This design was run with a modified .lib file in place of the original IHP SG13G2 PDK's. Gate delays, capacitances and power were changed (see the excerpt below), so these are not the results of the original IHP SG13G2. The PDK's .lef, .gds and wire RC files are unchanged.

## src/rtl/period_meter.sv

```systemverilog
// Period meter: measures the rising-to-rising period and high time of a slow,
// asynchronous input clock in units of CLK_IN cycles.
//
// Ports:
//   CLK_IN    in   system clock, sole clock domain
//   RST       in   synchronous active-high reset
//   EN        in   measurement enable
//   SIG_IN    in   slow clock to be measured (asynchronous)
//   PERIOD    out  last completed rising-to-rising period, in CLK_IN cycles
//   HIGH_TIME out  high time of that same period, in CLK_IN cycles
//   VALID     out  one-cycle pulse when PERIOD/HIGH_TIME update
//   TIMEOUT   out  sticky flag, set when a measurement is abandoned
//   State     out  FSM state: 00 WAIT, 01 HIGH, 10 LOW, 11 TMO
module period_meter #(
  parameter logic [31:0] TIMEOUT_LIMIT = 32'd100000000
) (
  input  logic        CLK_IN,
  input  logic        RST,
  input  logic        EN,
  input  logic        SIG_IN,
  output logic [31:0] PERIOD,
  output logic [31:0] HIGH_TIME,
  output logic        VALID,
  output logic        TIMEOUT,
  output logic [1:0]  State
);

  typedef enum logic [1:0] {
    StWait = 2'b00,
    StHigh = 2'b01,
    StLow  = 2'b10,
    StTmo  = 2'b11
  } state_e;

  // Synchronizer and edge-detect register; these keep sampling while EN is low
  // so that re-enabling never sees a stale level as a fresh edge.
  logic sync1_q, sync2_q, sig_prev_q;
  logic rise, fall;

  state_e      state_q, state_d;
  logic [31:0] cnt_q, cnt_d;
  logic [31:0] cnt_inc;
  logic [31:0] hi_pend_q, hi_pend_d;
  logic [31:0] period_q, period_d;
  logic [31:0] high_time_q, high_time_d;
  logic        valid_q, valid_d;
  logic        timeout_q, timeout_d;
  logic        at_limit;

  assign rise     = sync2_q & ~sig_prev_q;
  assign fall     = ~sync2_q & sig_prev_q;
  assign at_limit = (cnt_q == TIMEOUT_LIMIT);
  // Counter saturates at the limit so a stalled input cannot wrap it.
  assign cnt_inc  = at_limit ? cnt_q : cnt_q + 32'd1;

  always_comb begin
    state_d     = state_q;
    cnt_d       = cnt_q;
    hi_pend_d   = hi_pend_q;
    period_d    = period_q;
    high_time_d = high_time_q;
    valid_d     = 1'b0;
    timeout_d   = timeout_q;

    if (!EN) begin
      state_d   = StWait;
      cnt_d     = '0;
      hi_pend_d = '0;
    end else begin
      case (state_q)
        StWait: begin
          if (rise) begin
            state_d = StHigh;
            cnt_d   = 32'd1;
          end
        end
        StHigh: begin
          if (rise) begin
            // Cannot happen with a clean synchronizer; restart as a first edge.
            cnt_d = 32'd1;
          end else if (fall) begin
            hi_pend_d = cnt_q;
            cnt_d     = cnt_inc;
            state_d   = StLow;
          end else if (at_limit) begin
            state_d   = StTmo;
            timeout_d = 1'b1;
          end else begin
            cnt_d = cnt_inc;
          end
        end
        StLow: begin
          // An edge coinciding with the limit wins over the timeout.
          if (rise) begin
            period_d    = cnt_q;
            high_time_d = hi_pend_q;
            valid_d     = 1'b1;
            cnt_d       = 32'd1;
            state_d     = StHigh;
          end else if (at_limit) begin
            state_d   = StTmo;
            timeout_d = 1'b1;
          end else begin
            cnt_d = cnt_inc;
          end
        end
        StTmo: begin
          if (rise) begin
            state_d   = StHigh;
            cnt_d     = 32'd1;
            timeout_d = 1'b0;
          end
        end
        default: state_d = StWait;
      endcase
    end
  end

  always_ff @(posedge CLK_IN) begin
    if (RST) begin
      sync1_q     <= 1'b0;
      sync2_q     <= 1'b0;
      sig_prev_q  <= 1'b0;
      state_q     <= StWait;
      cnt_q       <= '0;
      hi_pend_q   <= '0;
      period_q    <= '0;
      high_time_q <= '0;
      valid_q     <= 1'b0;
      timeout_q   <= 1'b0;
    end else begin
      sync1_q     <= SIG_IN;
      sync2_q     <= sync1_q;
      sig_prev_q  <= sync2_q;
      state_q     <= state_d;
      cnt_q       <= cnt_d;
      hi_pend_q   <= hi_pend_d;
      period_q    <= period_d;
      high_time_q <= high_time_d;
      valid_q     <= valid_d;
      timeout_q   <= timeout_d;
    end
  end

  assign PERIOD    = period_q;
  assign HIGH_TIME = high_time_q;
  assign VALID     = valid_q;
  assign TIMEOUT   = timeout_q;
  assign State     = state_q;

endmodule

```

## config.mk

```make
export PLATFORM = ihp-sg13g2
export DESIGN_NAME = period_meter
export DESIGN_NICKNAME = d
export VERILOG_FILES = /design/src/rtl/period_meter.sv
export SDC_FILE = /design/constraint.sdc
export NUM_CORES = 1
export LEC_CHECK = 0
export ABC_AREA = 1
export CAP_MARGIN = 20
export CORE_ASPECT_RATIO = 0.75
export CORE_UTILIZATION = 55
export DETAILED_ROUTE_END_ITERATION = 8
export DONT_BUFFER_PORTS = 1
export LIB_FILES = /design/modified/sg13g2_stdcell_typ_1p20V_25C.lib
export PLACE_DENSITY = 0.77
export SETUP_SLACK_MARGIN = 0.05
export SLEW_MARGIN = 20
export SYNTH_ARGS = -nofsm -noshare
export SYNTH_HDL_FRONTEND = slang
export SYNTH_SLANG_ARGS = --single-unit
```

## constraint.sdc

```tcl
create_clock -name CLK_IN -period 1.2 [get_ports CLK_IN]
set_input_delay 0.18 -clock CLK_IN [delete_from_list [all_inputs] [get_ports CLK_IN]]
set_output_delay 0.18 -clock CLK_IN [all_outputs]
set_load 0.02 [all_outputs]
```

## ihp-sg13g2_excerpts/config.mk

```make
# Excerpt of ihp-sg13g2/config.mk
# A value set with ?= is a default, which the design's own settings replace.
export DONT_USE_CELLS += \
sg13g2_lgcp_1 \
sg13g2_sighold \
sg13g2_slgcp_1 \
sg13g2_dfrbp_2
export IO_PLACER_V ?= Metal2
export IO_PLACER_H ?= Metal3
export MIN_ROUTING_LAYER    ?= Metal2
export MAX_ROUTING_LAYER    ?= Metal5
```

## ihp-sg13g2_excerpts/tech.lef

```lef
# Excerpt of ihp-sg13g2/lef/sg13g2_tech.lef
LAYER Metal1
  TYPE ROUTING ;
  DIRECTION HORIZONTAL ;
  PITCH 0.42 ;
  WIDTH 0.16 ;
END Metal1
LAYER Metal2
  TYPE ROUTING ;
  DIRECTION VERTICAL ;
  PITCH 0.48 ;
  WIDTH 0.20 ;
END Metal2
LAYER Metal3
  TYPE ROUTING ;
  DIRECTION HORIZONTAL ;
  PITCH 0.42 ;
  WIDTH 0.20 ;
END Metal3
LAYER Metal4
  TYPE ROUTING ;
  DIRECTION VERTICAL ;
  PITCH 0.48 ;
  WIDTH 0.20 ;
END Metal4
LAYER Metal5
  TYPE ROUTING ;
  DIRECTION HORIZONTAL ;
  PITCH 0.42 ;
  WIDTH 0.20 ;
END Metal5
# Excerpt of ihp-sg13g2/lef/sg13g2_stdcell.lef
SITE CoreSite
  CLASS CORE ;
  SIZE 0.48 BY 3.78 ;
END CoreSite
```

## ihp-sg13g2_excerpts/setRC.tcl

```tcl
# Excerpt of ihp-sg13g2/setRC.tcl
# Resistance in kohm and capacitance in pF, per um of wire. Final timing uses extracted values instead.
set_layer_rc -layer Metal2 -resistance 2.53519E-03 -capacitance 1.69121E-04
set_layer_rc -layer Metal3 -resistance 1.54329E-03 -capacitance 1.82832E-04
set_layer_rc -layer Metal4 -resistance 6.31424E-04 -capacitance 1.66454E-04
set_layer_rc -layer Metal5 -resistance 6.84051E-04 -capacitance 8.57431E-05
set_wire_rc -signal -resistance 2.07259E-03 -capacitance 1.73072E-04
set_wire_rc -clock -resistance 2.48603E-03 -capacitance 1.44812E-04
```

## ihp-sg13g2_excerpts/modified/cells.lib

```liberty
/* modified .lib (not the original values) */
/* An excerpt, not the whole library; the values are the modified ones that the flow read. Cells:
   for some kinds of gate, the type with the most total area after synthesis of the first run. It
   also covers part of the worst setup path after layout of the first run. Some of that path's arcs
   have their delay table, with only the index points near the path's slews and loads. Further
   tables are examples, with their first few index points only. Other cells, attributes and tables
   are omitted. */
/* /design/modified/sg13g2_stdcell_typ_1p20V_25C.lib (modified) */
library (sg13g2_stdcell_typ_1p20V_25C) {
  delay_model : table_lookup;
  capacitive_load_unit (1,pf);
  leakage_power_unit : "1pW";
  time_unit : "1ns";
  voltage_unit : "1V";
  nom_voltage : 1.2;
  power_lut_template (POWER_7x7ds1) {
    variable_1 : input_transition_time;
    variable_2 : total_output_net_capacitance;
  }
  lu_table_template (TIMING_DELAY_7x7ds1) {
    variable_1 : input_net_transition;
    variable_2 : total_output_net_capacitance;
  }
  power_lut_template (passive_POWER_7x1ds1) {
    variable_1 : input_transition_time;
  }
  cell (sg13g2_a21oi_1) {
    area : 9.072;
    cell_leakage_power : 125.925;
    pin (Y) {
      direction : "output";
      function : "!((A1*A2)+B1)";
      timing () {
        related_pin : "A1";
        timing_sense : negative_unate;
        timing_type : combinational;
        cell_rise (TIMING_DELAY_7x7ds1) {
          index_1 ("0.0186, 0.0966, 0.174");
          index_2 ("0.001, 0.0234, 0.039");
          values ( \
            "0.055354, 0.21087, 0.317108", \
            "0.0857244, 0.249171, 0.35591", \
            "0.102349, 0.281373, 0.389471" \
          );
        }
      }
      internal_power () {
        related_pin : "B1";
        rise_power (POWER_7x7ds1) {
          index_1 ("0.0186, 0.0966, 0.174");
          index_2 ("0.001, 0.0234, 0.039");
          values ( \
            "0.00136696, 0.0016397, 0.00161454", \
            "0.00133073, 0.00148801, 0.00151728", \
            "0.0014246, 0.00144134, 0.00147762" \
          );
        }
      }
    }
    pin (A1) {
      direction : "input";
      capacitance : 0.00241114;
      rise_capacitance : 0.00238874;
      fall_capacitance : 0.00243354;
    }
    pin (A2) {
      direction : "input";
      capacitance : 0.00243959;
      rise_capacitance : 0.00247666;
      fall_capacitance : 0.00240253;
    }
    pin (B1) {
      direction : "input";
      capacitance : 0.00230263;
      rise_capacitance : 0.00235904;
      fall_capacitance : 0.00224623;
    }
  }
  cell (sg13g2_and3_1) {
    area : 12.7008;
    cell_leakage_power : 145.195;
    pin (X) {
      direction : "output";
      function : "(A*B*C)";
      timing () {
        related_pin : "A";
        timing_sense : positive_unate;
        timing_type : combinational;
        cell_rise (TIMING_DELAY_7x7ds1) {
          index_1 ("0.0186, 0.0966, 0.174");
          index_2 ("0.001, 0.0234");
          values ( \
            "0.100688, 0.185369", \
            "0.136304, 0.221556", \
            "0.162231, 0.249202" \
          );
        }
      }
    }
    pin (A) {
      direction : "input";
      capacitance : 0.00245965;
      rise_capacitance : 0.00245274;
      fall_capacitance : 0.00246655;
    }
    pin (B) {
      direction : "input";
      capacitance : 0.00243898;
      rise_capacitance : 0.00247983;
      fall_capacitance : 0.00239812;
    }
    pin (C) {
      direction : "input";
      capacitance : 0.00244681;
      rise_capacitance : 0.00249931;
      fall_capacitance : 0.0023943;
    }
  }
  cell (sg13g2_buf_1) {
    area : 7.2576;
    cell_leakage_power : 68.3965;
    pin (X) {
      direction : "output";
      function : "A";
      timing () {
        related_pin : "A";
        timing_sense : positive_unate;
        timing_type : combinational;
        cell_rise (TIMING_DELAY_7x7ds1) {
          index_1 ("0.0966, 0.174");
          index_2 ("0.001, 0.0234");
          values ( \
            "0.0730174, 0.131321", \
            "0.0913334, 0.150286" \
          );
        }
      }
    }
    pin (A) {
      direction : "input";
      capacitance : 0.00255763;
      rise_capacitance : 0.00259078;
      fall_capacitance : 0.00252448;
    }
  }
  cell (sg13g2_dfrbpq_1) {
    area : 48.9888;
    cell_leakage_power : 321.625;
    pin (Q) {
      direction : "output";
      function : "IQ";
    }
    pin (CLK) {
      direction : "input";
      capacitance : 0.00210496;
      rise_capacitance : 0.00225671;
      fall_capacitance : 0.00192791;
      internal_power () {
        rise_power (passive_POWER_7x1ds1) {
          index_1 ("0.0186, 0.0966, 0.174");
          values ( \
            "0.00673855, 0.0065029, 0.00651901" \
          );
        }
      }
    }
    pin (D) {
      direction : "input";
      capacitance : 0.00107891;
      rise_capacitance : 0.00107124;
      fall_capacitance : 0.00108659;
    }
    pin (RESET_B) {
      direction : "input";
      capacitance : 0.00386586;
      rise_capacitance : 0.00387341;
      fall_capacitance : 0.00385957;
    }
    ff (IQ,IQN) {
      clear : "RESET_B'";
      clocked_on : "CLK";
      next_state : "D";
    }
  }
  cell (sg13g2_dfrbpq_2) {
    area : 50.8032;
    pin (Q) {
      direction : "output";
      function : "IQ";
      timing () {
        related_pin : "CLK";
        timing_sense : non_unate;
        timing_type : rising_edge;
        cell_rise (TIMING_DELAY_7x7ds1) {
          index_1 ("0.0186, 0.0966");
          index_2 ("0.001, 0.0468");
          values ( \
            "0.145707, 0.208143", \
            "0.178374, 0.240803" \
          );
        }
      }
    }
    pin (CLK) {
      direction : "input";
      capacitance : 0.00211209;
      rise_capacitance : 0.00226409;
      fall_capacitance : 0.00193474;
    }
    pin (D) {
      direction : "input";
      capacitance : 0.00108169;
      rise_capacitance : 0.00107413;
      fall_capacitance : 0.00108926;
    }
    pin (RESET_B) {
      direction : "input";
      capacitance : 0.00389935;
      rise_capacitance : 0.00390722;
      fall_capacitance : 0.00389279;
    }
    ff (IQ,IQN) {
      clear : "RESET_B'";
      clocked_on : "CLK";
      next_state : "D";
    }
  }
  cell (sg13g2_inv_1) {
    area : 5.4432;
    cell_leakage_power : 66.7834;
    pin (Y) {
      direction : "output";
      function : "!(A)";
      timing () {
        related_pin : "A";
        timing_sense : negative_unate;
        timing_type : combinational;
        cell_rise (TIMING_DELAY_7x7ds1) {
          index_1 ("0.0186, 0.0966");
          index_2 ("0.001, 0.0234");
          values ( \
            "0.0160405, 0.0662196", \
            "0.0310701, 0.0993556" \
          );
        }
      }
    }
    pin (A) {
      direction : "input";
      capacitance : 0.00255203;
      rise_capacitance : 0.00259809;
      fall_capacitance : 0.00250598;
    }
  }
  cell (sg13g2_nand2_1) {
    area : 7.2576;
    cell_leakage_power : 43.0602;
    pin (Y) {
      direction : "output";
      function : "!(A*B)";
    }
    pin (A) {
      direction : "input";
      capacitance : 0.00328996;
      rise_capacitance : 0.00333751;
      fall_capacitance : 0.00324241;
    }
    pin (B) {
      direction : "input";
      capacitance : 0.00339506;
      rise_capacitance : 0.00352947;
      fall_capacitance : 0.00326063;
    }
  }
  cell (sg13g2_nand2_2) {
    area : 10.8864;
    pin (Y) {
      direction : "output";
      function : "!(A*B)";
      timing () {
        related_pin : "B";
        timing_sense : negative_unate;
        timing_type : combinational;
        cell_fall (TIMING_DELAY_7x7ds1) {
          index_1 ("0.0186, 0.0966");
          index_2 ("0.001, 0.0468");
          values ( \
            "0.0224717, 0.089234", \
            "0.0384282, 0.114003" \
          );
        }
      }
    }
    pin (A) {
      direction : "input";
      capacitance : 0.00637445;
      rise_capacitance : 0.00648001;
      fall_capacitance : 0.00626889;
    }
    pin (B) {
      direction : "input";
      capacitance : 0.00651297;
      rise_capacitance : 0.00678563;
      fall_capacitance : 0.0062403;
    }
  }
  cell (sg13g2_nand4_1) {
    area : 10.8864;
    pin (Y) {
      direction : "output";
      function : "!(A*B*C*D)";
      timing () {
        related_pin : "A";
        timing_sense : negative_unate;
        timing_type : combinational;
        cell_fall (TIMING_DELAY_7x7ds1) {
          index_1 ("0.0186, 0.0966");
          index_2 ("0.001, 0.0234, 0.039");
          values ( \
            "0.0382853, 0.158261, 0.240339", \
            "0.0558001, 0.180566, 0.262952" \
          );
        }
      }
    }
    pin (A) {
      direction : "input";
      capacitance : 0.00327297;
      rise_capacitance : 0.00330882;
      fall_capacitance : 0.00323712;
    }
    pin (B) {
      direction : "input";
      capacitance : 0.00343179;
      rise_capacitance : 0.00354196;
      fall_capacitance : 0.00332161;
    }
    pin (C) {
      direction : "input";
      capacitance : 0.00345314;
      rise_capacitance : 0.0035778;
      fall_capacitance : 0.00332848;
    }
    pin (D) {
      direction : "input";
      capacitance : 0.00341925;
      rise_capacitance : 0.00355825;
      fall_capacitance : 0.00328026;
    }
  }
  cell (sg13g2_nor2_1) {
    area : 7.2576;
    cell_leakage_power : 48.9249;
    pin (Y) {
      direction : "output";
      function : "!(A+B)";
      timing () {
        related_pin : "B";
        timing_sense : negative_unate;
        timing_type : combinational;
        cell_rise (TIMING_DELAY_7x7ds1) {
          index_1 ("0.0186, 0.0966, 0.174");
          index_2 ("0.001, 0.0234, 0.039");
          values ( \
            "0.0255195, 0.120876, 0.185743", \
            "0.0419892, 0.146295, 0.211234", \
            "0.0508854, 0.170243, 0.236109" \
          );
        }
        cell_fall (TIMING_DELAY_7x7ds1) {
          index_1 ("0.0186, 0.0966, 0.174");
          index_2 ("0.001, 0.0234, 0.039");
          values ( \
            "0.0157959, 0.0530932, 0.0779119", \
            "0.0311015, 0.0862423, 0.113178", \
            "0.0392714, 0.110993, 0.142695" \
          );
        }
      }
    }
    pin (A) {
      direction : "input";
      capacitance : 0.00273661;
      rise_capacitance : 0.00271096;
      fall_capacitance : 0.00276226;
    }
    pin (B) {
      direction : "input";
      capacitance : 0.00262715;
      rise_capacitance : 0.00269349;
      fall_capacitance : 0.00256081;
    }
  }
  cell (sg13g2_nor3_2) {
    area : 16.3296;
    pin (Y) {
      direction : "output";
      function : "!(A+B+C)";
      timing () {
        related_pin : "B";
        timing_sense : negative_unate;
        timing_type : combinational;
        cell_rise (TIMING_DELAY_7x7ds1) {
          index_1 ("0.0186, 0.0966");
          index_2 ("0.001, 0.0468");
          values ( \
            "0.0465822, 0.193964", \
            "0.0642554, 0.214911" \
          );
        }
      }
    }
    pin (A) {
      direction : "input";
      capacitance : 0.00518372;
      rise_capacitance : 0.00512452;
      fall_capacitance : 0.00524292;
    }
    pin (B) {
      direction : "input";
      capacitance : 0.00517662;
      rise_capacitance : 0.00517513;
      fall_capacitance : 0.0051781;
    }
    pin (C) {
      direction : "input";
      capacitance : 0.00501466;
      rise_capacitance : 0.00516884;
      fall_capacitance : 0.00486049;
    }
  }
  cell (sg13g2_o21ai_1) {
    area : 9.072;
    cell_leakage_power : 63.32;
    pin (Y) {
      direction : "output";
      function : "!((A1+A2)*B1)";
      timing () {
        related_pin : "A1";
        timing_sense : negative_unate;
        timing_type : combinational;
        cell_rise (TIMING_DELAY_7x7ds1) {
          index_1 ("0.0186, 0.0966");
          index_2 ("0.001, 0.0234, 0.039");
          values ( \
            "0.0641678, 0.214682, 0.317745", \
            "0.0915344, 0.245791, 0.349125" \
          );
        }
      }
      internal_power () {
        related_pin : "B1";
        rise_power (POWER_7x7ds1) {
          index_1 ("0.0186, 0.0966");
          index_2 ("0.001, 0.0234");
          values ( \
            "0.00112199, 0.00146223", \
            "0.00102038, 0.00130586" \
          );
        }
      }
    }
    pin (A1) {
      direction : "input";
      capacitance : 0.00266352;
      rise_capacitance : 0.0027367;
      fall_capacitance : 0.00259035;
    }
    pin (A2) {
      direction : "input";
      capacitance : 0.00263907;
      rise_capacitance : 0.00278676;
      fall_capacitance : 0.00249139;
    }
    pin (B1) {
      direction : "input";
      capacitance : 0.00253561;
      rise_capacitance : 0.0026067;
      fall_capacitance : 0.00246452;
    }
  }
  cell (sg13g2_tiehi) {
    area : 7.2576;
    cell_leakage_power : 32.517;
    pin (L_HI) {
      direction : "output";
      function : "1";
    }
  }
}
```

# results with the modified .lib
Word level (Yosys, flattened, before mapping)
Index checks and enable logic that the tools add are counted.
Word-level totals
  flip-flop bits (word level): 135
  input port bits: 4
  logic and storage cells: 56
Cells by class
  $add $sub $neg: 1
  equality and inequality tests: 9
  multiplexer cells: 20
  bitwise logic cells: 7
  reductions and logical operators: 9
Operators by type and width (number)
  $mux 32: 6
  $pmux 32 s3: 1
  $add 32x1->32 const B: 1
  $eq 32x27->1 const B: 1
  $mux 2: 5
  $ne 2x2->1 const B: 4
  $mux 1: 6
  $pmux 2 s3: 1
  $reduce_and 3->1: 2
  $reduce_and 6->1: 1
  $not 1->1: 5
  $eq 2x2->1 const B: 2
  $reduce_or 2->1: 2
  $pmux 1 s3: 1
  $reduce_bool 3->1: 1
  $reduce_or 3->1: 1
  $and 1x1->1: 2
  $eq 2x1->1 const B: 1
  $logic_not 2->1: 1
  $ne 2x1->1 const B: 1
  $reduce_and 2->1: 1

Logic depth before layout (Yosys ltp)
Gate-level depths: netlist of the first run.
  word-level depth: 6
  mapped depth: 12
  depth with buffers taken out: 12

Worst setup path before layout of the first run
Ideal clock, no wire load.
  path kind: register to register
  start: register cnt_q[1]
  end: register cnt_q[31]
  data arrival time: 944 ps
  required time: 1100 ps
  path slack: 156 ps
  stages on the path, launching flop included: 12
  path buffers: 0
  clock period less this slack: 1044 ps
  path through: dfrbpq_1 > nand2_2 > nor3_2 > nand4_1 > nor3_2 > nand4_1 > nor3_2 > nand3_1 > nor3_2 > nand2_2 > nand2_2 > nor2b_2
On the way
  word-level cells in the longest chain between the ends: 6
  elaborated cells on any way between the ends: 8
  those cells by class: 1 x add/sub; 1 x eq/ne; 6 x mux
Ends and longest elaborated chain
  start, declared: line 41  | logic [31:0] cnt_q, cnt_d;
  start signal, assigned: line 136  | cnt_q <= cnt_d;
  $add 32x1->32 / $eq 32x27->1 (equally long branches): line 54, 52
  $mux 32: line 54  | assign cnt_inc = at_limit ? cnt_q : cnt_q + 32'd1;
  $mux 32: line 85, 100
  $mux 32: line 81  | end else if (fall) begin
  $mux 32: line 78  | if (rise) begin
  $pmux 32 s3 *: line 70  | case (state_q)
Mark *: on every way between the ends. The rest lies on a longest branch, timed or not.
A chain may end at the register's enable or synchronous reset.

Worst setup path in the final report of the first run
  start: register cnt_q[0]
  end: register cnt_q[26]
Same word-level chain as after synthesis.

The excerpt's cells in the synthesized netlist of the first run
Cells by type
  dfrbpq_1: number 135, area 6613.5 um^2
  a21oi_1: number 108, area 979.8 um^2
  o21ai_1: number 105, area 952.6 um^2
  inv_1: number 128, area 696.7 um^2
  nor2_1: number 42, area 304.8 um^2
  buf_1: number 37, area 268.5 um^2
  nand2_1: number 32, area 232.2 um^2
  nand4_1: number 8, area 87.1 um^2
  nor3_2: number 5, area 81.6 um^2
  and3_1: number 4, area 50.8 um^2
  nand2_2: number 3, area 32.7 um^2
  tiehi: number 1, area 7.3 um^2
  other types (10): number 53, area 524.2 um^2
  total: number 661, area 10831.9 um^2

Worst setup path after layout of the first run, arc by arc
Extracted parasitics: loads include the wires, and delays are computed at the effective capacitance, not at the whole load.
Start of the path
  path kind: register to register
  launch clock arrival: 0.3244 ns
Arcs
  dfrbpq_2: pins CLK->Q, edge in and out rise->rise, wire delay to the input 0.0000 ns, slew at the input 0.0192 ns, load capacitance 0.0186 pF, arc delay 0.1698 ns, arrival at the output 0.4942 ns
  nand2_2: pins A->Y, edge in and out rise->fall, wire delay to the input 0.0002 ns, slew at the input 0.0436 ns, load capacitance 0.0179 pF, arc delay 0.0495 ns, arrival at the output 0.5439 ns
  nor3_2: pins C->Y, edge in and out fall->rise, wire delay to the input 0.0004 ns, slew at the input 0.0445 ns, load capacitance 0.0113 pF, arc delay 0.0727 ns, arrival at the output 0.6170 ns
  nand4_1: pins A->Y, edge in and out rise->fall, wire delay to the input 0.0001 ns, slew at the input 0.0760 ns, load capacitance 0.0134 pF, arc delay 0.1194 ns, arrival at the output 0.7365 ns
  nor3_2: pins C->Y, edge in and out fall->rise, wire delay to the input 0.0001 ns, slew at the input 0.1205 ns, load capacitance 0.0081 pF, arc delay 0.0777 ns, arrival at the output 0.8144 ns
  nand4_1: pins A->Y, edge in and out rise->fall, wire delay to the input 0.0001 ns, slew at the input 0.0712 ns, load capacitance 0.0118 pF, arc delay 0.1094 ns, arrival at the output 0.9239 ns
  nor3_2: pins C->Y, edge in and out fall->rise, wire delay to the input 0.0001 ns, slew at the input 0.1103 ns, load capacitance 0.0139 pF, arc delay 0.0955 ns, arrival at the output 1.0195 ns
  buf_2: pins A->X, edge in and out rise->rise, wire delay to the input 0.0001 ns, slew at the input 0.0923 ns, load capacitance 0.0092 pF, arc delay 0.0916 ns, arrival at the output 1.1113 ns
  nand2_2: pins B->Y, edge in and out rise->fall, wire delay to the input 0.0001 ns, slew at the input 0.0288 ns, load capacitance 0.0157 pF, arc delay 0.0462 ns, arrival at the output 1.1575 ns
  nor3_2: pins B->Y, edge in and out fall->rise, wire delay to the input 0.0003 ns, slew at the input 0.0416 ns, load capacitance 0.0192 pF, arc delay 0.1108 ns, arrival at the output 1.2686 ns
  buf_1: pins A->X, edge in and out rise->rise, wire delay to the input 0.0001 ns, slew at the input 0.1097 ns, load capacitance 0.0049 pF, arc delay 0.0862 ns, arrival at the output 1.3549 ns
  nor2_1: pins B->Y, edge in and out rise->fall, wire delay to the input 0.0001 ns, slew at the input 0.0286 ns, load capacitance 0.0030 pF, arc delay 0.0213 ns, arrival at the output 1.3763 ns
  nor2_1: pins B->Y, edge in and out fall->rise, wire delay to the input 0.0000 ns, slew at the input 0.0276 ns, load capacitance 0.0026 pF, arc delay 0.0342 ns, arrival at the output 1.4105 ns
At the end point
  data arrival time: 1.4105 ns
  required time: 1.4252 ns
  path slack: 0.0147 ns

# results with the modified .lib
==> results_dict.tcl, run 1 <==
set metrics [dict create \
    drive_gt1_frac 0.107 \
    metal4_length_um 879 \
    cts_tree "built" \
    antenna_found_initial 0 \
    violations "fanout limit" \
    wl_mm 21.6 \
    syn_inst 661 \
    rsz0062_at_grt "yes" \
    tightest_slew_ns 0.259 \
    rows 31 \
    seq_area_frac_synth 0.611 \
    fin_crit_sh 0.988 \
    htreeDepth 5 \
    n_antenna_cell 0 \
    synth.distinct_cells 22 \
    hpwl_mm 15.9 \
    slew_violations 0 \
    p_leak_nw 249 \
    cts_root_buf "buf_8" \
    drv_cap 0 \
    first_pass_iters 4 \
    die_w_um 197 \
    chipHeight_um 157 \
    synth_area_mm2 0.0108 \
    start_util 0.571 \
    fin_crit_ns 1.19 \
    gr-total-overflow 0 \
    synth-seq-cells 135 \
    grt_pass1_wl_mm 33.6 \
    netlist.area_leader.share 0.611 \
    ctsLongestPathBuffers 3 \
    yosys-top-cells-area "dfrbpq_1 (61%), a21oi_1 (9.0%), o21ai_1 (8.8%), inv_1 (6.4%), nor2_1 (2.8%)" \
    rrSetupSlack_ns 0.01 \
    vias_per_cell 5.54 \
    multi_input_area_mm2 0.00328 \
    gp_congestion 0.474 \
    wl_metal2_mm 10.9 \
    io_buffers 0 \
    swShare 0.174 \
    p_total_mw 9.89 \
    coreArea_mm2 0.0190 \
    fillers 826 \
    p_int_mw 8.17 \
    clkSlewWorstSetupHoldPaths_ns 0.02 \
    setup_violations 0 \
    vdd_drop_max_mv 28.7 \
    status "complete, but fails checks" \
    metal3_length_mm 9.82 \
    grtUsageTotal 0.0954 \
    final_common_cell "tiehi" \
    dieArea_mm2 0.0308 \
    critPathArrivalTime_ns 1.41 \
    finalNetCount 898 \
    final_cell_mix "tiehi (135), dfrbpq_1 (130), inv_1 (127)" \
    endpoint_kind "register" \
    seq_power_share 0.378 \
    cts.sinks 135 \
    comb_power_share 0.017 \
    cp_max_fo 4 \
    max_slew_margin 0.897 \
    hold_viol 0 \
    grt_pass1_vias 5003 \
    route.detailed.drc 0 \
    drt.antenna.violating_nets 0 \
    fin_setup_tns_ns 0 \
    cp.required_ns 1.43 \
    yosysTopAreaCell "dfrbpq_1" \
    clockPowerShare 0.605 \
    tap_cells 0 \
    holdWs_ns 0.0724 \
    critPathKind "reg -> reg" \
    ioPinCount 72 \
    grt_max_degree 17 \
    hp-class "in -> reg" \
    clkLatencyLatePin_ns 0.33 \
    power.switching_mw 1.72 \
    fanout_violations 1 \
    syn2layout_area_growth_pct 27.6 \
    fmax_mhz 844 \
    avgRoutedWirePerCell_um 24.0 \
    syn_area_per_cell_um2 16.4 \
    cts_buffers 49 \
    seqCellArea_mm2 0.00662 \
    synth_warnings 1 \
    start_kind "register" \
    vias 4978 \
    clock_skew_ns 0.00924 \
    drt_iter0_drc 382 \
    p_per_area_mw_per_mm2 715 \
]
==> flip-flops by register name, summed over array words and instances, names as in the netlist <==
name	count
sig_prev_q	1
cnt_q	32
VALID	1
sync1_q	1
HIGH_TIME	32
TIMEOUT	1
State	2
hi_pend_q	32
PERIOD	32
sync2_q	1
==> timing repair <==
| action | in CTS | in global routing |
|---|---|---|
| endpoints found under the hold margin | 5 | 0 |
| resized for setup | 2 | 25 |
| endpoints found under the setup margin | 8 | 37 |
| setup buffers | 0 | 10 |
| hold buffers | 2 | 0 |
| pin swaps | 0 | 4 |
==> cells by family (layout without fill, tap and decap cells) <==
| logic type | count (synthesis) | count (layout) | share of synthesized area |
|---|---|---|---|
| compound gates | 221 | 221 | 0.188 |
| buf+inv | 167 | 271 | 0.0905 |
| flops | 135 | 135 | 0.611 |
| other cells | 1 | 135 | 0.000670 |
| simple gates | 137 | 137 | 0.110 |
==> path summary, 6_finish.rpt <==
kind / cells after the start / start / endpoint
worst max register to register: 12 / cnt_q[0] / cnt_q[26]
worst max-delay path: 12 / cnt_q[0] / cnt_q[26]
worst min-delay path: 4 / EN / TIMEOUT
worst min register to register: 1 / sync1_q / sync2_q
==> layer usage <==
| layer | vias up | track usage | part of all wire |
|---|---|---|---|
| Metal1 | 2612 | - | - |
| Metal2 | 2228 | 0.235 | 0.50 |
| Metal3 | 136 | 0.156 | 0.46 |
| Metal4 | 2 | 0 | 0.041 |
| Metal5 | - | 0 | 0.00028 |
==> critical path, cell delays in order (launching register included) <==
cell,delay (ns)
dfrbpq_2,0.17
nand2_2,0.05
nor3_2,0.07
nand4_1,0.12
nor3_2,0.08
nand4_1,0.11
nor3_2,0.10
buf_2,0.09
nand2_2,0.05
nor3_2,0.11
buf_1,0.09
nor2_1,0.02
nor2_1,0.03
==> per-stage QoR <==
stage	instance area [um^2]	setup slack (ns)	instances	util
finish	13800	0.0147	899	0.729
global route	13800	-0.0662	899	0.729
CTS	13700	0.0601	889	0.721
detailed placement	12100	0.0556	831	0.637
global placement	12100	0.114	829	0.637
floorplan	11800	0.156	795	-
==> final cells by class <==
cell class / count / share of cell area
flip-flops and latches: 135 / 0.479
multi-input cells: 358 / 0.238
clock buffers: 56 / 0.112
tie cells: 135 / 0.0709
inverters: 130 / 0.0518
repair buffers: 85 / 0.0482
==> power by group through the flow <==
stage	clock, mW	combinational [mW]	sequential, mW
finish	5.98	0.173	3.73
global route	6.25	0.199	3.73
CTS	6.03	0.157	3.73
detailed placement	0	0.149	3.76
global placement	0	0.146	3.76
floorplan	0	0.101	3.76
==> synth_stat cells <==
| library cell | n |
|---|---|
| a221oi_1 | 5 |
| nor2_2 | 1 |
| nor3_2 | 5 |
| and3_1 | 4 |
| nor4_1 | 5 |
| o21ai_1 | 105 |
| buf_1 | 37 |
| a22oi_1 | 3 |
| nor2b_1 | 7 |
| a21oi_1 | 108 |
| tiehi | 1 |
| nand2b_1 | 2 |
| dfrbpq_1 | 135 |
| nor2b_2 | 1 |
| inv_1 | 128 |
| nand3_1 | 7 |
| nor2_1 | 42 |
| nand2_2 | 3 |
| inv_2 | 2 |
| nand2_1 | 32 |
| nand4_1 | 8 |
| nor3_1 | 20 |
(Power assumes the default switching activity.)
==> run 2: changes to the inputs <==
==> constraint.sdc (replaced) <==
create_clock -name CLK_IN -period 1.2 [get_ports CLK_IN]
set_input_delay 0.12 -clock CLK_IN [delete_from_list [all_inputs] [get_ports CLK_IN]]
set_output_delay 0.12 -clock CLK_IN [all_outputs]
set_load 0.02 [all_outputs]
# results with the modified .lib
==> run 2 against run 1 <==
The run still ends with fanout limit unresolved. Cell area rose by 0.16%. Core utilization rose by 0.11 points. Fmax barely moved. Power rose by 0.43%. Sequential cell count did not move. Clock-buffer cell count did not move. Combinational power rose by 3%. First-iteration DRC count fell by 12%. Via count rose by 2.9%. Critical path depth fell by 3. Global-route usage rose by 0.23 points. Critical endpoint is now cnt_q[31].
==> results_dict.tcl, run 2 (synthesized netlist as in run 1, its figures left out) <==
set metrics [dict create \
    violations "fanout limit" \
    reg2reg_depth 9 \
    p_int_mw 8.18 \
    clkLatencyLatePin_ns 0.34 \
    finalNetCount 892 \
    p_leak_nw 248 \
    coreArea_mm2 0.0190 \
    r2r-end "cnt_q[31]" \
    timing.rr.start "cnt_q[13]" \
    rows 31 \
    cts.sinks 135 \
    ctsLongestPathBuffers 3 \
    rrSetupSlack_ns 0.01 \
    gp_congestion 0.475 \
    cp_max_fo 5 \
    cp.required_ns 1.43 \
    vdd_drop_max_mv 15.8 \
    dpl.cell_count 826 \
    clkSlewWorstSetupHoldPaths_ns 0.02 \
    drv_cap 0 \
    grt_pass1_wl_mm 34.2 \
    clock_skew_ns 0.00998 \
    wl_mm 22.1 \
    fmax_mhz 843 \
    htreeDepth 5 \
    start_util 0.571 \
    comb_power_share 0.018 \
    tightest_slew_ns 0.252 \
    hp-class "in -> reg" \
    chipHeight_um 157 \
    final_common_cell "tiehi" \
    cts_root_buf "buf_8" \
    setup_violations 0 \
    swShare 0.177 \
    final_cells 893 \
    rsz0062_at_grt "yes" \
    antenna_found_initial 0 \
    hold_path_end "HIGH_TIME[17]" \
    clockPowerShare 0.606 \
    p_per_area_mw_per_mm2 717 \
    gr-total-overflow 0 \
    vias_per_cell 5.74 \
    first_pass_iters 4 \
    holdWs_ns 0.0205 \
    hpwl_mm 16.0 \
    tap_cells 0 \
    power.switching_mw 1.75 \
    status "complete, but fails checks" \
    drive_gt1_frac 0.109 \
    seq_power_share 0.376 \
    avgRoutedWirePerCell_um 24.7 \
    grt_max_degree 17 \
    hold_viol 0 \
    die_w_um 197 \
    slew_violations 0 \
    place_area_mm2 0.0121 \
    final_cell_mix "tiehi (135), dfrbpq_1 (130), inv_1 (128)" \
    cts_buffers 49 \
    fanout_violations 1 \
    fin_crit_sh 0.989 \
    drt.antenna.violating_nets 0 \
    ioPinCount 72 \
    max_slew_margin 0.899 \
    grtUsageTotal 0.0977 \
    drt_iter0_drc 335 \
    critPathKind "reg -> reg" \
    p_total_mw 9.93 \
    setup_ws_ns 0.0137 \
    start_kind "register" \
    io_buffers 0 \
    critPathArrivalTime_ns 1.41 \
    vias 5124 \
    endpoint_kind "register" \
    grt_pass1_vias 5110 \
    fin_crit_ns 1.19 \
    dieArea_mm2 0.0308 \
    n_antenna_cell 0 \
    min-delay-start "RST" \
    route.detailed.drc 0 \
    fin_area_mm2 0.0138 \
    min_path_cells 3 \
    cts_tree "built" \
    syn2layout_area_growth_pct 27.8 \
    place_ws_ns 0.0306 \
]
## run 2: power groups by stage
stage	Sequential, mW	Combinational, mW	Clock (mW)
2_1_floorplan	3.76	0.101	0
4_1_cts	3.73	0.162	6.04
5_1_grt	3.73	0.206	6.30
3_5_place_dp	3.76	0.152	0
3_3_place_gp	3.76	0.147	0
6_report	3.73	0.178	6.02
## run 2: critical path, cell delays in order, from the launching register on
cell,delay (ns)
dfrbpq_1,0.19
inv_1,0.10
nor4_1,0.18
nand4_1,0.15
nor3_2,0.11
nand3_1,0.10
nor3_2,0.10
nand2_2,0.06
nand2_2,0.02
nor2b_2,0.07
## run 2: worst max-delay path by stage
stage | start | endpoint | slack [ns]
6_report | cnt_q[13] | cnt_q[31] | 0.01
3_5_place_dp | State[0] | hi_pend_q[6] | 0.03
4_1_cts | cnt_q[2] | cnt_q[28] | 0.06
3_3_place_gp | cnt_q[0] | cnt_q[31] | 0.12
5_1_grt | cnt_q[1] | cnt_q[27] | -0.05
2_1_floorplan | cnt_q[1] | cnt_q[31] | 0.16
## run 2: per-stage QoR
stage / setup TNS (ns) / util
2_1_floorplan: 0 / -
3_3_place_gp: 0 / 0.636
3_5_place_dp: 0 / 0.636
4_1_cts: 0 / 0.722
5_1_grt: -0.263 / 0.730
6_report: 0 / 0.730
## run 2: cell type report
type	count	area [um^2]
Tie cell	135	980
Timing Repair Buffer	79	644
Fill cell	819	5110
Inverter	130	711
Clock buffer	56	1550
Multi-Input combinational cell	358	3330
Sequential cell	135	6620
## run 2: routing by layer
| metal | wire, um | GRT usage | part of all wire | vias to the layer above |
|---|---|---|---|---|
| Metal1 | - | - | - | 2608 |
| Metal2 | 10900 | 0.239 | 0.49 | 2323 |
| Metal3 | 9970 | 0.157 | 0.45 | 187 |
| Metal4 | 1210 | 0.00516 | 0.055 | 6 |
| Metal5 | 37 | 0 | 0.0017 | - |
## run 2: what timing repair did
item | 4_1_cts | 5_1_grt
hold buffers | 3 | 0
hold endpoints to repair | 5 | 0
setup buffers | 1 | 7
setup endpoints to repair | 10 | 29
gates resized for setup | 1 | 28
pin swaps | 0 | 9
==> run 3: changes to the inputs <==
--- a/config.mk
+++ b/config.mk
@@ -12,7 +12,7 @@
 export DETAILED_ROUTE_END_ITERATION = 8
 export DONT_BUFFER_PORTS = 1
 export LIB_FILES = /design/modified/sg13g2_stdcell_typ_1p20V_25C.lib
-export PLACE_DENSITY = 0.77
+export PLACE_DENSITY = 0.71
 export SETUP_SLACK_MARGIN = 0.05
 export SLEW_MARGIN = 20
 export SYNTH_ARGS = -nofsm -noshare
# results with the modified .lib
==> run 3 against run 2 <==
The run still ends with fanout limit unresolved. Sequential power barely moved. Clock-buffer cell count unchanged. Hold slack got worse by 0.011 ns. Die area unchanged. Via count fell by 3.7%. Worst setup slack gained 0.027 ns. Critical path type unchanged. Largest cell class unchanged.
==> results_dict.tcl, run 3 (synthesized netlist as in run 1, its figures left out) <==
set metrics [dict create \
    p_per_area_mw_per_mm2 716 \
    fin_area_mm2 0.0138 \
    timing.rr.start "cnt_q[0]" \
    wl_mm 20.7 \
    endpoint_kind "register" \
    clkLatencyLatePin_ns 0.33 \
    worstPathCellList "nand2_2 -> nor3_2 -> nand4_1 -> nor3_2 -> nand4_1 -> nor3_2 -> nand3_1 -> buf_2 -> nor2_1 -> a21oi_1 -> nor2_1" \
    p_int_mw 8.18 \
    min_path_cells 4 \
    drt_iter0_drc 283 \
    critPathArrivalTime_ns 1.38 \
    vdd_drop_max_mv 16.9 \
    htreeDepth 5 \
    tightest_slew_ns 0.177 \
    drv_cap 0 \
    vias_per_cell 5.49 \
    min-delay-start "RST" \
    grt_pass1_wl_mm 32.7 \
    place_area_mm2 0.0121 \
    fmax_mhz 863 \
    fillers 888 \
    critPathKind "reg -> reg" \
    cts_tree "built" \
    cpPeakStageDelay_ns 0.17 \
    holdWs_ns 0.00994 \
    start_kind "register" \
    finalNetCount 897 \
    critical_path.top_delay_family "simple AND/OR/NAND/NOR gates" \
    rows 31 \
    wl_metal2_mm 10.4 \
    rrSetupSlack_ns 0.04 \
    final_cell_mix "tiehi (135), dfrbpq_1 (130), inv_1 (128)" \
    cts_buffers 49 \
    clockPowerShare 0.605 \
    io_buffers 0 \
    hpwl_mm 15.6 \
    die_w_um 197 \
    tap_cells 0 \
    ctsLongestPathBuffers 3 \
    grt_max_degree 17 \
    grt_pass1_vias 5075 \
    p_total_mw 9.89 \
    comb_power_share 0.017 \
    power.switching_mw 1.71 \
    swShare 0.173 \
    coreArea_mm2 0.0190 \
    crit_top_cell "nor3_2" \
    slowest_stage "dfrbpq_2" \
    dieArea_mm2 0.0308 \
    gp_congestion 0.485 \
    drt.antenna.violating_nets 0 \
    hold_viol 0 \
    hp-class "in -> reg" \
    antenna_found_initial 0 \
    n_antenna_cell 0 \
    fin_crit_ns 1.16 \
    drive_gt1_frac 0.0991 \
    cp_max_fo 4 \
    metal3_length_mm 9.64 \
    reg2reg_depth 11 \
    final_common_cell "tiehi" \
    syn2layout_area_growth_pct 27.6 \
    slew_violations 0 \
    status "complete, but fails checks" \
    grtUsageTotal 0.0923 \
    route.detailed.drc 0 \
    first_pass_iters 4 \
    cts.sinks 135 \
    critPathBufInv 1 \
    r2r-end "cnt_q[29]" \
    clkSlewWorstSetupHoldPaths_ns 0.02 \
    rsz0062_at_grt "yes" \
    cp.required_ns 1.42 \
    cts_root_buf "buf_8" \
    ioPinCount 72 \
    setup_violations 0 \
    vias 4934 \
    hold_path_end "State[0]" \
    metal4_length_um 574 \
    fin_crit_sh 0.966 \
    gr-total-overflow 0 \
    violations "fanout limit" \
    start_util 0.571 \
    fanout_violations 1 \
    avgRoutedWirePerCell_um 23.0 \
    max_slew_margin 0.930 \
    p_leak_nw 242 \
    seq_power_share 0.378 \
    clock_skew_ns 0.00851 \
    routed.top_layer "Metal5" \
    chipHeight_um 157 \
]
[run 3: cell count changes in the layout (fill, tap and decap cells not counted), sizes merged]
cell  change
buf       +5
[run 3: cell type report]
cell class | count | area (um^2) | share of cell area
Clock buffer | 56 | 1550 | 0.113
Inverter | 130 | 719 | 0.0520
Multi-Input combinational cell | 358 | 3260 | 0.236
Sequential cell | 135 | 6620 | 0.479
Tie cell | 135 | 980 | 0.0709
Timing Repair Buffer | 84 | 677 | 0.0490
[run 3: worst min-delay path, delay by kind of cell]
kind	cells	cell delay, ns
AOI/OAI and AO/OA	1	0.05
buffers and inverters	1	0.09
and+or+nand+nor	2	0.05
[run 3: through the flow]
stage | TNS [ns] | util | cells | setup slack, ns
finish | 0 | 0.729 | 898 | 0.0411
global route | -0.0705 | 0.729 | 898 | -0.0326
CTS | 0 | 0.723 | 889 | 0.0695
detailed placement | 0 | 0.637 | 828 | 0.0442
global placement | 0 | 0.637 | 828 | 0.0949
floorplan | 0 | - | 795 | 0.156
[run 3: worst max-delay path by stage]
stage / startpoint / end / cells after the start / slack (ns)
CTS: cnt_q[2] / cnt_q[31] / 11 / 0.07
floorplan: cnt_q[1] / cnt_q[31] / 11 / 0.16
global route: cnt_q[0] / cnt_q[29] / 11 / -0.03
detailed placement: cnt_q[2] / cnt_q[31] / 11 / 0.04
finish: cnt_q[0] / cnt_q[29] / 11 / 0.04
global placement: cnt_q[2] / cnt_q[31] / 11 / 0.09
[run 3: metal layers]
metal | up-vias | track usage
Metal3 | 101 | 0.153
Metal5 | - | 0
Metal2 | 2210 | 0.224
Metal4 | 7 | 0.000590
Metal1 | 2616 | -
[run 3: what timing repair did]
item                       4_1_cts  5_1_grt
setup buffers                    2        9
setup endpoints to repair        1       43
hold buffers                     3        0
hold endpoints to repair         7        0
gates resized for setup          0       18
pin swaps                        2        9
[run 3: power groups by stage]
stage / clock network (mW) / registers, mW / logic (mW)
6_report: 5.98 / 3.73 / 0.170
3_3_place_gp: 0 / 3.76 / 0.146
2_1_floorplan: 0 / 3.76 / 0.101
5_1_grt: 6.29 / 3.73 / 0.197
3_5_place_dp: 0 / 3.76 / 0.147
4_1_cts: 6.03 / 3.73 / 0.158
